The PDK used here is IHP SG13G2 with a modified .lib file: the timing, capacitance and power values were changed, while the .lef, .gds and wire RC files are unchanged. All results below are for the modified .lib, and differ from what the original PDK gives.

### config.mk
export PLATFORM = ihp-sg13g2
export DESIGN_NAME = five_stage_hazard_unit
export DESIGN_NICKNAME = d
export VERILOG_FILES = /design/src/rtl/five_stage_hazard_pkg.sv /design/src/rtl/five_stage_hazard_unit_mem_wait_tracker.sv /design/src/rtl/five_stage_hazard_unit.sv
export SDC_FILE = /design/constraint.sdc
export NUM_CORES = 1
export LEC_CHECK = 0
export ABC_AREA = 1
export BUFFER_PORTS_ARGS = -buffer_cell sg13g2_buf_2
export CAP_MARGIN = 40
export CORE_MARGIN = 20
export CORE_UTILIZATION = 50
export CTS_BUF_LIST = sg13g2_buf_2
export DETAILED_ROUTE_END_ITERATION = 8
export LIB_FILES = /design/modified/sg13g2_stdcell_typ_1p20V_25C.lib
export PLACE_DENSITY = 0.77
export SETUP_SLACK_MARGIN = 0.1
export SLEW_MARGIN = 10
export SYNTH_ARGS = -nofsm -noshare
export SYNTH_HDL_FRONTEND = slang
export SYNTH_SLANG_ARGS = --single-unit
### constraint.sdc
create_clock -name clock -period 4.35 [get_ports clock]
set_input_delay 0.435 -clock clock [delete_from_list [all_inputs] [get_ports clock]]
set_output_delay 0.435 -clock clock [all_outputs]
set_load 0.005 [all_outputs]
### src/rtl/five_stage_hazard_pkg.sv
// five_stage_hazard_pkg: shared types and constants for the pipeline hazard unit
package five_stage_hazard_pkg;
  typedef enum logic {IDLE, WAIT} wait_state_t;
  localparam int REG_IDX_W = 5;
  localparam logic [REG_IDX_W-1:0] REG_ZERO = 5'd0;
  function automatic logic load_use(
    input logic valid,
    input logic mem_read,
    input logic [REG_IDX_W-1:0] rd,
    input logic [REG_IDX_W-1:0] rs1,
    input logic [REG_IDX_W-1:0] rs2
  );
    return valid & mem_read & (rd != REG_ZERO) & ((rd == rs1) | (rd == rs2));
  endfunction
endpackage

### src/rtl/five_stage_hazard_unit_mem_wait_tracker.sv
// mem_wait_tracker: per-side outstanding-transaction FSM with timeout watchdog
module mem_wait_tracker
  import five_stage_hazard_pkg::*;
#(
  parameter int MEM_TIMEOUT = 255
) (
  input  logic clock,
  input  logic reset,
  input  logic req,
  input  logic resp_valid,
  output logic hazard,
  output logic timeout_pulse
);
  localparam int CW = $clog2(MEM_TIMEOUT + 1);
  localparam logic [CW-1:0] CNT_MAX = CW'(MEM_TIMEOUT);
  localparam logic [CW-1:0] CNT_ONE = CW'(1);
  wait_state_t state_q, state_d;
  logic [CW-1:0] cnt_q, cnt_d;
  logic expired;
  always_comb begin
    expired = (state_q == WAIT) & (cnt_q == CNT_MAX) & ~resp_valid;
    timeout_pulse = expired;
    state_d = state_q;
    cnt_d = cnt_q;
    hazard = 1'b0;
    if (state_q == IDLE) begin
      hazard = req & ~resp_valid;
      state_d = hazard ? WAIT : IDLE;
      cnt_d = hazard ? CNT_ONE : '0;
    end else begin
      // a completed, expired or flushed transaction all return to IDLE with a cleared counter
      hazard = ~resp_valid & ~expired;
      state_d = (resp_valid | expired | ~req) ? IDLE : WAIT;
      cnt_d = (resp_valid | expired | ~req) ? '0 : cnt_q + CNT_ONE;
    end
  end
  always_ff @(posedge clock or negedge reset) begin
    if (!reset) begin
      state_q <= IDLE;
      cnt_q <= '0;
    end else begin
      state_q <= state_d;
      cnt_q <= cnt_d;
    end
  end
endmodule

### src/rtl/five_stage_hazard_unit.sv
// five_stage_hazard_unit: load-use, control and memory-wait hazards; HAZARD_STATS_EN adds cycle counters
module five_stage_hazard_unit
  import five_stage_hazard_pkg::*;
#(
  parameter int CORE = 0,
  parameter int MEM_TIMEOUT = 255,
  parameter int CNT_WIDTH = 32
) (
  input  logic                 clock,
  input  logic                 reset,
  input  logic                 decode_valid,
  input  logic [REG_IDX_W-1:0] decode_rs1,
  input  logic [REG_IDX_W-1:0] decode_rs2,
  input  logic                 decode_jal,
  input  logic [REG_IDX_W-1:0] execute_rd,
  input  logic                 execute_mem_read,
  input  logic                 execute_branch_taken,
  input  logic                 execute_jalr,
  input  logic                 i_mem_req,
  input  logic                 i_mem_resp_valid,
  input  logic                 d_mem_req,
  input  logic                 d_mem_resp_valid,
  output logic                 true_data_hazard,
  output logic                 d_mem_hazard,
  output logic                 i_mem_hazard,
  output logic                 JALR_branch_hazard,
  output logic                 JAL_hazard,
`ifdef HAZARD_STATS_EN
  output logic [CNT_WIDTH-1:0] stat_load_use,
  output logic [CNT_WIDTH-1:0] stat_d_wait,
  output logic [CNT_WIDTH-1:0] stat_i_wait,
  output logic [CNT_WIDTH-1:0] stat_ctrl,
`endif
  output logic [1:0]           mem_timeout_error
);
  logic i_to, d_to;
  logic [1:0] err_q;
  // CORE only tags scan/debug; CNT_WIDTH matters only with statistics enabled
  if (CORE < 0 || CNT_WIDTH < 1) begin : g_param_chk
  end
  assign true_data_hazard = load_use(decode_valid, execute_mem_read, execute_rd, decode_rs1, decode_rs2);
  assign JALR_branch_hazard = execute_branch_taken | execute_jalr;
  assign JAL_hazard = decode_valid & decode_jal;
  assign mem_timeout_error = err_q;
  mem_wait_tracker #(.MEM_TIMEOUT(MEM_TIMEOUT)) u_i_wait (
    .clock(clock), .reset(reset), .req(i_mem_req), .resp_valid(i_mem_resp_valid),
    .hazard(i_mem_hazard), .timeout_pulse(i_to)
  );
  mem_wait_tracker #(.MEM_TIMEOUT(MEM_TIMEOUT)) u_d_wait (
    .clock(clock), .reset(reset), .req(d_mem_req), .resp_valid(d_mem_resp_valid),
    .hazard(d_mem_hazard), .timeout_pulse(d_to)
  );
  always_ff @(posedge clock or negedge reset) begin
    if (!reset) err_q <= 2'b00;
    else err_q <= err_q | {d_to, i_to};
  end
`ifdef HAZARD_STATS_EN
  logic [3:0] ev;
  logic [CNT_WIDTH-1:0] stat_q [4];
  assign ev = {JALR_branch_hazard | JAL_hazard, i_mem_hazard, d_mem_hazard, true_data_hazard};
  for (genvar g = 0; g < 4; g++) begin : g_stat
    always_ff @(posedge clock or negedge reset) begin
      if (!reset) stat_q[g] <= '0;
      else if (ev[g] && !(&stat_q[g])) stat_q[g] <= stat_q[g] + 1'b1;
    end
  end
  assign stat_load_use = stat_q[0];
  assign stat_d_wait = stat_q[1];
  assign stat_i_wait = stat_q[2];
  assign stat_ctrl = stat_q[3];
`endif
endmodule

### ihp-sg13g2_excerpts/config.mk
# From ihp-sg13g2/config.mk (excerpt)
# The design's config.mk overrides what is set with ?=.
export DONT_USE_CELLS += \
sg13g2_lgcp_1 \
sg13g2_sighold \
sg13g2_slgcp_1 \
sg13g2_dfrbp_2
export IO_PLACER_V ?= Metal2
export IO_PLACER_H ?= Metal3
export MIN_ROUTING_LAYER    ?= Metal2
export MAX_ROUTING_LAYER    ?= Metal5
### ihp-sg13g2_excerpts/tech.lef
# From ihp-sg13g2/lef/sg13g2_tech.lef (excerpt)
LAYER Metal1
  TYPE ROUTING ;
  DIRECTION HORIZONTAL ;
  PITCH 0.42 ;
  WIDTH 0.16 ;
END Metal1
LAYER Metal2
  TYPE ROUTING ;
  DIRECTION VERTICAL ;
  PITCH 0.48 ;
  WIDTH 0.20 ;
END Metal2
LAYER Metal3
  TYPE ROUTING ;
  DIRECTION HORIZONTAL ;
  PITCH 0.42 ;
  WIDTH 0.20 ;
END Metal3
LAYER Metal4
  TYPE ROUTING ;
  DIRECTION VERTICAL ;
  PITCH 0.48 ;
  WIDTH 0.20 ;
END Metal4
LAYER Metal5
  TYPE ROUTING ;
  DIRECTION HORIZONTAL ;
  PITCH 0.42 ;
  WIDTH 0.20 ;
END Metal5
# From ihp-sg13g2/lef/sg13g2_stdcell.lef (excerpt)
SITE CoreSite
  CLASS CORE ;
  SIZE 0.48 BY 3.78 ;
END CoreSite
### ihp-sg13g2_excerpts/setRC.tcl
# From ihp-sg13g2/setRC.tcl (excerpt)
# Resistance in kohm and capacitance in pF, per um of wire. Final timing uses extracted values instead.
set_layer_rc -layer Metal2 -resistance 2.53519E-03 -capacitance 1.69121E-04
set_layer_rc -layer Metal3 -resistance 1.54329E-03 -capacitance 1.82832E-04
set_layer_rc -layer Metal4 -resistance 6.31424E-04 -capacitance 1.66454E-04
set_layer_rc -layer Metal5 -resistance 6.84051E-04 -capacitance 8.57431E-05
set_wire_rc -signal -resistance 2.07259E-03 -capacitance 1.73072E-04
set_wire_rc -clock -resistance 2.48603E-03 -capacitance 1.44812E-04
### ihp-sg13g2_excerpts/modified/cells.lib
/* Modified .lib (not the original IHP SG13G2 values) */
/* Excerpt of the modified library that the flow read. It holds, for a selection of cell families,
   the type with the most instances after synthesis of run 1. It also covers part of the worst setup
   path after layout of run 1. Delay tables are given for some arcs of that path, cut to the rows
   and columns near its slews and loads. The other tables are samples, cut to their first index
   points. Everything else is left out. */
/* /design/modified/sg13g2_stdcell_typ_1p20V_25C.lib (modified) */
library (sg13g2_stdcell_typ_1p20V_25C) {
  delay_model : table_lookup;
  capacitive_load_unit (1,pf);
  leakage_power_unit : "1pW";
  time_unit : "1ns";
  voltage_unit : "1V";
  nom_voltage : 1.2;
  power_lut_template (POWER_7x7ds1) {
    variable_1 : input_transition_time;
    variable_2 : total_output_net_capacitance;
  }
  lu_table_template (TIMING_DELAY_7x7ds1) {
    variable_1 : input_net_transition;
    variable_2 : total_output_net_capacitance;
  }
  power_lut_template (passive_POWER_7x1ds1) {
    variable_1 : input_transition_time;
  }
  cell (sg13g2_a21oi_1) {
    area : 9.072;
    cell_leakage_power : 64.1071;
    pin (Y) {
      direction : "output";
      function : "!((A1*A2)+B1)";
      max_capacitance : 0.3;
      timing () {
        related_pin : "A1";
        timing_sense : negative_unate;
        timing_type : combinational;
        cell_rise (TIMING_DELAY_7x7ds1) {
          index_1 ("0.0186, 0.0966, 0.174");
          index_2 ("0.001, 0.0234, 0.039");
          values ( \
            "0.0694271, 0.26448, 0.397729", \
            "0.107519, 0.31252, 0.446396", \
            "0.12837, 0.352909, 0.488489" \
          );
        }
      }
    }
    pin (A1) {
      direction : "input";
      capacitance : 0.00268239;
    }
    pin (A2) {
      direction : "input";
      capacitance : 0.00271405;
    }
    pin (B1) {
      direction : "input";
      capacitance : 0.00256168;
    }
  }
  cell (sg13g2_buf_2) {
    area : 9.072;
    pin (X) {
      direction : "output";
      function : "A";
      max_capacitance : 0.6;
      timing () {
        related_pin : "A";
        timing_sense : positive_unate;
        timing_type : combinational;
        cell_fall (TIMING_DELAY_7x7ds1) {
          index_1 ("0.0186, 0.0966");
          index_2 ("0.001, 0.0468");
          values ( \
            "0.10256, 0.205914", \
            "0.163512, 0.26905" \
          );
        }
      }
    }
    pin (A) {
      direction : "input";
      capacitance : 0.00309073;
    }
  }
  cell (sg13g2_dfrbpq_1) {
    area : 48.9888;
    cell_leakage_power : 408.413;
    pin (Q) {
      direction : "output";
      function : "IQ";
      max_capacitance : 0.3;
      timing () {
        related_pin : "CLK";
        timing_sense : non_unate;
        timing_type : rising_edge;
        cell_rise (TIMING_DELAY_7x7ds1) {
          index_1 ("0.0186, 0.0966");
          index_2 ("0.001, 0.0234");
          values ( \
            "0.226652, 0.321256", \
            "0.28113, 0.376568" \
          );
        }
      }
    }
    pin (CLK) {
      direction : "input";
      capacitance : 0.00271429;
      internal_power () {
        rise_power (passive_POWER_7x1ds1) {
          index_1 ("0.0186, 0.0966");
          values ( \
            "0.0133666, 0.0128992" \
          );
        }
      }
    }
    pin (D) {
      direction : "input";
      capacitance : 0.00139123;
    }
    pin (RESET_B) {
      direction : "input";
      capacitance : 0.00498493;
    }
    ff (IQ,IQN) {
      clear : "RESET_B'";
      clocked_on : "CLK";
      next_state : "D";
    }
  }
  cell (sg13g2_inv_1) {
    area : 5.4432;
    cell_leakage_power : 71.1936;
    pin (Y) {
      direction : "output";
      function : "!(A)";
      max_capacitance : 0.3;
      timing () {
        related_pin : "A";
        timing_sense : negative_unate;
        timing_type : combinational;
        cell_rise (TIMING_DELAY_7x7ds1) {
          index_1 ("0.0186, 0.0966");
          index_2 ("0.001, 0.0234");
          values ( \
            "0.0269398, 0.111215", \
            "0.0521818, 0.166866" \
          );
        }
      }
    }
    pin (A) {
      direction : "input";
      capacitance : 0.00312552;
    }
  }
  cell (sg13g2_nand2_1) {
    area : 7.2576;
    cell_leakage_power : 81.2456;
    pin (Y) {
      direction : "output";
      function : "!(A*B)";
      max_capacitance : 0.3;
      timing () {
        related_pin : "A";
        timing_sense : negative_unate;
        timing_type : combinational;
        cell_fall (TIMING_DELAY_7x7ds1) {
          index_1 ("0.0186, 0.0966, 0.174");
          index_2 ("0.001, 0.0234");
          values ( \
            "0.0404001, 0.16635", \
            "0.0709278, 0.221903", \
            "0.0881354, 0.269605" \
          );
        }
      }
      internal_power () {
        related_pin : "B";
        rise_power (POWER_7x7ds1) {
          index_1 ("0.0186, 0.0966");
          index_2 ("0.001, 0.0234");
          values ( \
            "0.00251278, 0.00270283", \
            "0.00231626, 0.00252747" \
          );
        }
      }
    }
    pin (A) {
      direction : "input";
      capacitance : 0.00285707;
    }
    pin (B) {
      direction : "input";
      capacitance : 0.00294834;
    }
  }
  cell (sg13g2_nor2_1) {
    area : 7.2576;
    cell_leakage_power : 71.3142;
    pin (Y) {
      direction : "output";
      function : "!(A+B)";
      max_capacitance : 0.3;
    }
    pin (A) {
      direction : "input";
      capacitance : 0.00325353;
    }
    pin (B) {
      direction : "input";
      capacitance : 0.00312339;
    }
  }
  cell (sg13g2_nor2b_2) {
    area : 12.7008;
    pin (Y) {
      direction : "output";
      function : "!(A+!B_N)";
      max_capacitance : 0.6;
      timing () {
        related_pin : "A";
        timing_sense : negative_unate;
        timing_type : combinational;
        cell_rise (TIMING_DELAY_7x7ds1) {
          index_1 ("0.0186, 0.0966");
          index_2 ("0.001, 0.0468");
          values ( \
            "0.0503839, 0.273746", \
            "0.0841407, 0.331679" \
          );
        }
      }
    }
    pin (A) {
      direction : "input";
      capacitance : 0.00606867;
    }
    pin (B_N) {
      direction : "input";
      capacitance : 0.0028681;
    }
  }
  cell (sg13g2_or2_1) {
    area : 9.072;
    cell_leakage_power : 132.129;
    pin (X) {
      direction : "output";
      function : "(A+B)";
      max_capacitance : 0.3;
      timing () {
        related_pin : "A";
        timing_sense : positive_unate;
        timing_type : combinational;
        cell_rise (TIMING_DELAY_7x7ds1) {
          index_1 ("0.0186, 0.0966, 0.174");
          index_2 ("0.001, 0.0234, 0.039");
          values ( \
            "0.064258, 0.139469, 0.188982", \
            "0.106625, 0.182432, 0.232006", \
            "0.133947, 0.210745, 0.260272" \
          );
        }
      }
    }
    pin (A) {
      direction : "input";
      capacitance : 0.00328344;
    }
    pin (B) {
      direction : "input";
      capacitance : 0.00305517;
    }
  }
  cell (sg13g2_xnor2_1) {
    area : 14.5152;
    cell_leakage_power : 190.872;
    pin (Y) {
      direction : "output";
      function : "!(A^B)";
      max_capacitance : 0.3;
      timing () {
        related_pin : "A";
        timing_sense : non_unate;
        timing_type : combinational;
        cell_rise (TIMING_DELAY_7x7ds1) {
          index_1 ("0.0186, 0.0966");
          index_2 ("0.001, 0.0234");
          values ( \
            "0.0859458, 0.294536", \
            "0.129462, 0.345361" \
          );
        }
      }
      internal_power () {
        related_pin : "B";
        rise_power (POWER_7x7ds1) {
          index_1 ("0.0186, 0.0966");
          index_2 ("0.001, 0.0234, 0.039");
          values ( \
            "0.00707965, 0.00705022, 0.00688961", \
            "0.00677955, 0.00691986, 0.00688576" \
          );
        }
      }
    }
    pin (A) {
      direction : "input";
      capacitance : 0.00697102;
    }
    pin (B) {
      direction : "input";
      capacitance : 0.0063095;
    }
  }
}
# results with the modified .lib
* Cells and area after synthesis of run 1, for the excerpt's cell types
** Instances and area
- inv_1 :: count 29, area 157.9 um^2
- nand2_1 :: count 27, area 196.0 um^2
- dfrbpq_1 :: count 20, area 979.8 um^2
- xnor2_1 :: count 12, area 174.2 um^2
- nor2_1 :: count 7, area 50.8 um^2
- a21oi_1 :: count 3, area 27.2 um^2
- nor2b_2 :: count 2, area 25.4 um^2
- or2_1 :: count 2, area 18.1 um^2
- types not in the excerpt (10) :: count 38, area 397.4 um^2
- total :: count 140, area 2026.7 um^2

* Worst setup path after layout of run 1, arc by arc
Extracted parasitics: loads include the wires, and delays are computed at the effective capacitance, not at the whole load.
** Launch
- Kind :: register to output
- Launch clock arrival :: 0.3442 ns
** Arcs
- dfrbpq_1 :: arc CLK to Q, transitions rise to rise, input wire delay 0.0000 ns, input transition 0.0897 ns, fanout 3, load capacitance 0.0188 pF, cell delay 0.3520 ns
- nand2_2 :: arc B to Y, transitions rise to fall, input wire delay 0.0001 ns, input transition 0.1217 ns, fanout 2, load capacitance 0.0148 pF, cell delay 0.1307 ns
- nor2b_2 :: arc A to Y, transitions fall to rise, input wire delay 0.0001 ns, input transition 0.0881 ns, fanout 2, load capacitance 0.0139 pF, cell delay 0.1492 ns
- nand2_2 :: arc A to Y, transitions rise to fall, input wire delay 0.0002 ns, input transition 0.1347 ns, fanout 2, load capacitance 0.0133 pF, cell delay 0.1209 ns
- nor2b_2 :: arc A to Y, transitions fall to rise, input wire delay 0.0001 ns, input transition 0.0906 ns, fanout 4, load capacitance 0.0157 pF, cell delay 0.1603 ns
- nand4_1 :: arc A to Y, transitions rise to fall, input wire delay 0.0001 ns, input transition 0.1463 ns, fanout 7, load capacitance 0.0248 pF, cell delay 0.4046 ns
- nand2_1 :: arc A to Y, transitions fall to rise, input wire delay 0.0001 ns, input transition 0.4074 ns, fanout 1, load capacitance 0.0036 pF, cell delay 0.1212 ns
- nand2_1 :: arc A to Y, transitions rise to fall, input wire delay 0.0000 ns, input transition 0.1122 ns, fanout 1, load capacitance 0.0048 pF, cell delay 0.1013 ns
- buf_2 :: arc A to X, transitions fall to fall, input wire delay 0.0000 ns, input transition 0.0728 ns, fanout 1, load capacitance 0.0116 pF, cell delay 0.1690 ns
** End of the path
- Data arrival time :: 2.0543 ns
- Required time :: 3.9150 ns
- Path slack :: 1.8607 ns

# results with the modified .lib
==> results of run 1 <==
[placed cells by master (no fill, tap or decap), drive strengths merged, types with 5 or more instances in the layout]
| cell type | instances |
|---|---|
| buf | 39 |
| dfrbpq | 20 |
| inv | 29 |
| nand2 | 29 |
| nand2b | 5 |
| nand3 | 7 |
| nand4 | 11 |
| nor2 | 8 |
| nor2b | 7 |
| xnor2 | 12 |
[area by class of cell]
cell class                      count  area, um2
Clock buffer                        5       45.4
Timing Repair Buffer               34        305
Multi-Input combinational cell     91        889
Inverter                           29        158
Sequential cell                    20        980
Fill cell                         198       1460
[path summary, 6_finish.rpt]
check,from,to,cells past startpoint,slack (ps)
max in group asynchronous,reset,mem_timeout_error[0],2,3380
min in group asynchronous,reset,u_d_wait.cnt_q[4],1,450
hold reg to reg,mem_timeout_error[0],mem_timeout_error[0],1,440
setup / recovery,u_i_wait.cnt_q[0],i_mem_hazard,8,1860
setup reg to reg,u_d_wait.cnt_q[0],u_d_wait.cnt_q[5],7,2560
hold / removal,d_mem_req,u_d_wait.state_q,3,360
[power breakdown]
| group | switching (W) | internal, W |
|---|---|---|
| combinational | 0.0000132 | 0.0000132 |
| sequential | 0.00000120 | 0.000299 |
| clock | 0.0000345 | 0.0000207 |
[synthesized netlist by cell type (all sizes together)]
cell     n
or2      2
dfrbpq  20
nand2b   5
xnor2   12
xor2     4
nand2   29
nor4     1
nor2     8
nor2b    7
nand3    7
nand4   11
inv     29
nor3     1
nand3b   1
a21oi    3
[routing by layer]
metal   wire length, um  vias up  global-route usage (%)
Metal5                0        -                       0
Metal4               40        0                       0
Metal3             1480       10                    7.30
Metal2             1900      360                    12.5
Metal1                -      527                       -
[critical path: stages (launching register included)]
cell and delay [ps]:
dfrbpq_1 350, nand2_2 130, nor2b_2 150, nand2_2 120, nor2b_2 160, nand4_1 400
nand2_1 120, nand2_1 100, buf_2 170
[cells by family (layout without fill, tap and decap cells)]
logic type             Yosys count  after routing  share of synthesized area, %
AND/OR/NAND/NOR                 72             72                          31.1
AO/OA/AOI/OAI                    3              3                          1.34
flip-flops                      20             20                          48.3
buffers and inverters           29             68                          7.79
XOR/XNOR                        16             16                          11.5
[metrics by stage]
step           instances  power, W
2_1_floorplan        140  0.000319
4_1_cts              179  0.000384
3_3_place_gp         174  0.000333
3_5_place_dp         174  0.000335
5_1_grt              179  0.000392
6_report             179  0.000382
[state kept, by name, summed over array words and instances, names as in the netlist]
register / count
mem_timeout_error: 2
u_i_wait.state_q: 1
u_d_wait.cnt_q: 8
u_d_wait.state_q: 1
u_i_wait.cnt_q: 8
==> run metrics, run 1 <==
die area=10700 um2; share of post-route cells with drive strength above 1=a little under a quarter; Hold/Removal Path Class=in -> reg; CTS tree=done; first-pass GRT wire length=5500 um; Cell Area, Placed=2330 um2; Syn. warnings=1; fmax=402 MHz; max-fanout violation count=0; H-tree levels=2; PD cells=between 150 and 200 nW/um2; Final Skew=8.21 ps; width of the die=about 100 um; worst skew pair latency=340 ps; # IOs=33; grt total ovfl=0; worst hold slack=358 ps; IO buf count=32; antenna-violating nets left=0; Util after Layout=between 60% and 70%; initial antenna violation count=0; FF+latch count, synth=20; RSZ-0062 raised after global routing=no; Slew @ Worst Pin=449 ps; post-synthesis sequential area ratio=48.3%; maximum VDD drop=just under 900 uV; crit-path max FO=7; Critical Path End Type=output port; Distinct cells, synth=18; Post-CTS Setup Bufs=0; gpl congestion=0.602; WL per Instance=19.1 um; number of diodes=0; Detailed Route Iter0 Violations=around 60; Clock Path Buffers=2; synth top area cells=dfrbpq_1 (48%), nand2_1 (9.7%), xnor2_1 (8.6%), inv_1 (7.8%), nand4_1 (5.9%); Final Max Slew Viols=0; via count of the routed design=897; DR vias/cell=5.01; Post-Place Setup Slack=2270 ps; CP Class=reg -> out; Slew HR=82.1%; Area growth, synth to finish=17.3%; post-synthesis net count=about 170; Post-CTS Resized=0; row count=16; clock-pin slew on the worst setup and hold paths=~90 ps; post-synth top area share=48.3%; syn avg cell area=14.5 um2; TAP cells=0; CTS buffer count=5; worst setup margin=1860 ps; Starting Density=52.9%; Hold Fails Final Rpt=0; Final Cycle Share=between 50% and 60%; largest area contributor in the netlist=dfrbpq_1; fin area=2380 um2; largest net degree at the start of global routing=9; setup violators final=0; Hold-fix buffers, CTS=0; vias in the first global route=918; core area=3830 um2; Synth Instances=140; Worst EP required=3910 ps; status=finished clean; Residual DRC=0; total wire length=3420 um; DIE HEIGHT=104 um; post-DP HPWL=2910 um; Final nets=207; DRT Pass-1 Iters=4; CP startpoint kind=register; Tmin final=2490 ps; Setup TNS=0 ps; Clock Root Buffer=buf_2; Max-Cap Viols=0; mapped cell area=about 2000 um2; Lkg Pwr=79.3 nW; Tot GR Track Use=4.77%; critical path arrival=2050 ps; clk sink count=20
Power figures use the tool's default switching activity.
==> run 2: changes to the inputs <==
==> constraint.sdc (replaced) <==
create_clock -name clock -period 2.45 [get_ports clock]
set_input_delay 0.245 -clock clock [delete_from_list [all_inputs] [get_ports clock]]
set_output_delay 0.245 -clock clock [all_outputs]
set_load 0.005 [all_outputs]
# results with the modified .lib
==> run metrics, run 2 (synthesis gave the netlist of run 1 again) <==
Residual DRC=0 (unchanged); via count of the routed design=942 (+5.0%); most frequent cells in the layout=buf_2 (37), inv_1 (29), nand2_1 (27); Hold Crit Start=d_mem_req; Worst EP required=2200 ps (-1710 ps); Final nets=210 (+1.4%); GR peak layer=Metal2; Hold-fix buffers, CTS=0 (unchanged); # IOs=33 (unchanged); clk sink count=20 (unchanged); share of post-route cells with drive strength above 1=23.1% (-0.39 points); core area=3830 um2 (unchanged); Max-Cap Viols=0 (unchanged); Hold Fails Final Rpt=0 (unchanged); Hold/Removal Path Class=in -> reg; IO buf count=32 (unchanged); GRT Metal4 Usage=0.0916% (+0.092 points); Final Cycle Share=approximately 86%; gpl congestion=0.599 (-0.61%); status=finished clean; Clock Root Buffer=buf_2; Critical Path End Type=output port; initial antenna violation count=0 (unchanged); DIE HEIGHT=104 um (unchanged); R2R Path Start=u_i_wait.cnt_q[0]; Clk pwr share=15.2% (+0.7 points); Setup TNS=0 ps (unchanged); number of diodes=0 (unchanged); hold path cells=3 (unchanged); worst hold slack=169 ps (-189 ps); max-fanout violation count=0 (unchanged); Lkg Pwr=74.2 nW (-6.5%); Slew HR=82.6% (+0.52 points); routing usage on Metal3=7.57% (+0.27 points); Hold Path End=u_d_wait.state_q; grt total ovfl=0 (unchanged); Tot GR Track Use=5.02% (+0.24 points); width of the die=104 um (unchanged); Post-CTS Resized=0 (unchanged); worst skew pair latency=360 ps (+20 ps); Final Skew=16.4 ps (+8.18 ps); vias in the first global route=957 (+4.2%); Area growth, synth to finish=18.4%; antenna-violating nets left=0 (unchanged); WL per Instance=19.7 um (+3.3%); DRT Pass-1 Iters=4 (unchanged); Final Max Slew Viols=0 (unchanged); Starting Density=52.9% (unchanged); FF-to-FF End=u_i_wait.cnt_q[7]; Detailed Route Iter0 Violations=74 (+21%); maximum VDD drop=1680 uV (+92%); fmax=474 MHz; post-DP HPWL=3020 um (+4.0%); sequential share of power=77.9% (-0.7 points); fillcell total=221 (+12%); Net Sw Frac=13.5% (+0.74 points); row count=16 (unchanged); PD cells=285 nW/um2 (+77%); critical path arrival=1860 ps (-190 ps); crit-path max FO=4 (-3); CTS buffer count=5 (unchanged); Tmin final=~2100 ps; Comb pwr share=6.8% (about the same); TAP cells=0 (unchanged); H-tree levels=2 (unchanged); CTS tree=done; Clock Path Buffers=2 (unchanged); RSZ-0062 raised after global routing=no; Slew @ Worst Pin=436 ps (-13.1 ps); CP startpoint kind=register; worst-case reg-to-reg path depth=8 (+1); P_sw=0.0000925 W (+89%); GR Metal2 Demand/Resource=13.2% (+0.69 points); largest net degree at the start of global routing=9 (unchanged); clock-pin slew on the worst setup and hold paths=100 ps (about the same); leading cell type in the layout, fill and taps excluded=buf_2; total wire length=3590 um (+5.0%); die area=10700 um2 (unchanged); first-pass GRT wire length=5770 um (+4.9%); Pint=0.000590 W (+77%); R2R Setup Slk=630 ps (-1930 ps); CP Class=reg -> out; setup violators final=0 (unchanged); DR vias/cell=5.18 (+3.3%)
[run 2: cell types whose count changed in the layout (fill, tap and decap cells not counted), sizes merged]
cell	before	now
buf	39	42
[run 2: power by group through the flow]
stage / clock (W) / combinational, W / sequential, W
finish: 0.000104 / 0.0000466 / 0.000532
global placement: 0 / 0.0000452 / 0.000547
global route: 0.000121 / 0.0000518 / 0.000531
floorplan: 0 / 0.0000195 / 0.000547
detailed placement: 0 / 0.0000469 / 0.000547
CTS: 0.000107 / 0.0000471 / 0.000532
[run 2: metrics by stage]
| step | cell area [um2] | std cells | setup slack [ps] | utilization, % | power (W) |
|---|---|---|---|---|---|
| after floorplan | 2030 | 140 | 881 | - | 0.000567 |
| after global placement | 2330 | 174 | 646 | 60.8 | 0.000592 |
| after detailed placement | 2330 | 174 | 524 | 60.8 | 0.000594 |
| after CTS | 2380 | 180 | 285 | 62.2 | 0.000686 |
| after global routing | 2400 | 182 | 139 | 62.6 | 0.000704 |
| final | 2400 | 182 | 341 | 62.6 | 0.000683 |
[run 2: timing repair]
action | in CTS | in global routing
endpoints found under the setup margin | 1 | 1
pin swaps | 1 | 1
hold endpoints to repair | 0 | 0
setup buffers | 1 | 2
[run 2: per-layer routing]
layer | up-vias | part of all wire [%] | routed length, um
Metal1 | 534 | - | -
Metal2 | 380 | 55 | 1980
Metal3 | 26 | 42 | 1520
Metal4 | 2 | 2.3 | 82
Metal5 | - | 0.20 | 7
[run 2: layout make-up]
| class | instances | area, um2 | share of cell area [%] |
|---|---|---|---|
| flip-flops and latches | 20 | 980 | 40.8 |
| multi-input cells | 91 | 889 | 37.1 |
| repair buffers | 37 | 327 | 13.6 |
| inverters | 29 | 158 | 6.58 |
| clock buffers | 5 | 45.4 | 1.89 |
[run 2: worst max-delay path by stage]
stage	start	endpoint	slack, ps	cells past startpoint
CTS	u_d_wait.cnt_q[0]	d_mem_hazard	280	6
detailed placement	u_i_wait.cnt_q[0]	i_mem_hazard	520	8
finish	u_i_wait.cnt_q[0]	i_mem_hazard	340	8
floorplan	u_i_wait.cnt_q[0]	i_mem_hazard	880	7
global placement	u_i_wait.cnt_q[0]	i_mem_hazard	650	8
global route	u_i_wait.cnt_q[0]	i_mem_hazard	140	8
[run 2: critical path, cell delays in order (launching register included)]
cell      delay (ps)
dfrbpq_1         360
nand2_2          130
nor2b_2          150
nand2_2          150
nor2b_2          180
nand4_1          240
nand2_1           90
nand2_1           80
buf_2            150
==> run 3: changes to the inputs <==
--- a/config.mk
+++ b/config.mk
@@ -12,6 +12,7 @@
 export CORE_UTILIZATION = 50
 export CTS_BUF_LIST = sg13g2_buf_2
 export DETAILED_ROUTE_END_ITERATION = 8
+export GPL_TIMING_DRIVEN = 0
 export LIB_FILES = /design/modified/sg13g2_stdcell_typ_1p20V_25C.lib
 export PLACE_DENSITY = 0.77
 export SETUP_SLACK_MARGIN = 0.1
# results with the modified .lib
==> run metrics, run 3 (synthesis gave the netlist of run 1 again) <==
leading cell type in the layout, fill and taps excluded=buf_2; CTS buffer count=5 (unchanged); post-DP HPWL=2860 um (-5.3%); antenna-violating nets left=0 (unchanged); Critical Path Start=u_d_wait.cnt_q[0]; Post-Place Setup Slack=531 ps (+6.43 ps); Tot GR Track Use=5.25% (+0.23 points); CP Class=reg -> out; Critical Path End Type=output port; die area=10700 um2 (unchanged); row count=16 (unchanged); TAP cells=0 (unchanged); RSZ-0062 raised after global routing=no; Slew @ Worst Pin=457 ps (+20.8 ps); crit-path max FO=4 (unchanged); Pint=0.000591 W (about the same); Net Sw Frac=13.8% (+0.29 points); most frequent cells in the layout=buf_2 (37), inv_1 (29), nand2_1 (27); P_sw=0.0000948 W (+2.5%); Tmin final=2110 ps (+0.187 ps); Post-CTS Resized=0 (unchanged); Worst EP required=2200 ps (about the same); DRT Pass-1 Iters=4 (unchanged); status=finished clean; CTS tree=done; total wire length=3620 um (+0.75%); total chip power=0.000685 W (+0.36%); first-pass GRT wire length=5980 um (+3.7%); maximum VDD drop=2420 uV (+44%); width of the die=104 um (unchanged); Max-Cap Viols=0 (unchanged); Area growth, synth to finish=18.0%; CP startpoint kind=register; grt total ovfl=0 (unchanged); Comb pwr share=7.0% (+0.2 points); worst skew pair latency=370 ps (about the same); Residual DRC=0 (unchanged); fmax=474 MHz (about the same); largest net degree at the start of global routing=9 (unchanged); fin area=2390 um2 (-0.30%); DR vias/cell=5.29 (+2.2%); initial antenna violation count=0 (unchanged); Clk pwr share=15.4% (+0.2 points); Cell Area, Placed=2340 um2 (+0.31%); Detailed Route Iter0 Violations=30 (-59%); sequential share of power=77.6% (-0.3 points); # IOs=33 (unchanged); Clock Path Buffers=2 (unchanged); Hold/Removal Path Class=in -> reg; Final Cycle Share=86.1% (about the same); clk sink count=20 (unchanged); DIE HEIGHT=104 um (unchanged); Starting Density=52.9% (unchanged); share of post-route cells with drive strength above 1=23.2% (+0.13 points); worst setup margin=340 ps (-0.187 ps); Hold Crit Start=i_mem_req; Lkg Pwr=76.3 nW (+3.0%); number of diodes=0 (unchanged); H-tree levels=2 (unchanged); gpl congestion=0.599 (about the same); Final Skew=15.8 ps (-0.590 ps); critical path arrival=1860 ps (about the same); IO buf count=32 (unchanged); via count of the routed design=957 (+1.6%); Clock Root Buffer=buf_2; R2R Path Start=u_d_wait.cnt_q[0]; Setup TNS=0 ps (unchanged); Hold Fails Final Rpt=0 (unchanged); Final Max Slew Viols=0 (unchanged); WL per Instance=20.0 um (+1.3%); setup violators final=0 (unchanged); clock-pin slew on the worst setup and hold paths=110 ps (about the same); Final nets=209 (-0.48%); max-fanout violation count=0 (unchanged); Slew HR=81.8% (-0.83 points); PD cells=287 nW/um2 (+0.66%); core area=3830 um2 (unchanged); vias in the first global route=1002 (+4.7%)
## run 3: cell types whose count changed in the layout (fill, tap and decap cells not counted), sizes merged
cell / delta
buf: -1
## run 3: timing repair
action                     4_1_cts  5_1_grt
setup endpoints to repair        1        0
setup buffers                    1        0
hold buffers                     0        0
## run 3: stage by stage
step | hold slack (ps) | cells | util (%)
global placement | 407 | 172 | 60.5
finish | 189 | 181 | 62.4
global route | 170 | 181 | 62.4
floorplan | 375 | 140 | -
CTS | 178 | 181 | 62.4
detailed placement | 407 | 175 | 61.0
## run 3: critical path, stage by stage (launching register included)
cell      delay [ps]
dfrbpq_1         360
nand3_1          300
nor3_1           260
nand4_1          260
nand2_1          100
nand2_1           80
buf_2            150
## run 3: path summary, 6_finish.rpt
path                       slack [ps]              endpoint  cells past startpoint
max                               340          d_mem_hazard                      6
min                               190     u_i_wait.cnt_q[3]                      3
max reg2reg                       530      u_d_wait.state_q                      7
min reg2reg                       440  mem_timeout_error[1]                      1
max in group asynchronous        1410  mem_timeout_error[0]                      3
min in group asynchronous         460      u_i_wait.state_q                      2
## run 3: final cells by class
class | count | area (um2)
Timing Repair Buffer | 36 | 319
Sequential cell | 20 | 980
Clock buffer | 5 | 45.4
Multi-Input combinational cell | 91 | 889
Inverter | 29 | 158
Fill cell | 206 | 1440
## run 3: power groups by stage
stage	clock network, W	logic [W]	registers, W
2_1_floorplan	0	0.0000195	0.000547
5_1_grt	0.000120	0.0000534	0.000531
6_report	0.000105	0.0000478	0.000532
4_1_cts	0.000108	0.0000481	0.000532
3_5_place_dp	0	0.0000475	0.000547
3_3_place_gp	0	0.0000445	0.000547
## run 3: metal layers
| layer | part of all wire [%] | wire length (um) | global-route usage (%) |
|---|---|---|---|
| Metal5 | 0 | 0 | 0 |
| Metal3 | 44 | 1580 | 7.94 |
| Metal4 | 2.1 | 75 | 0 |
| Metal2 | 54 | 1960 | 13.9 |
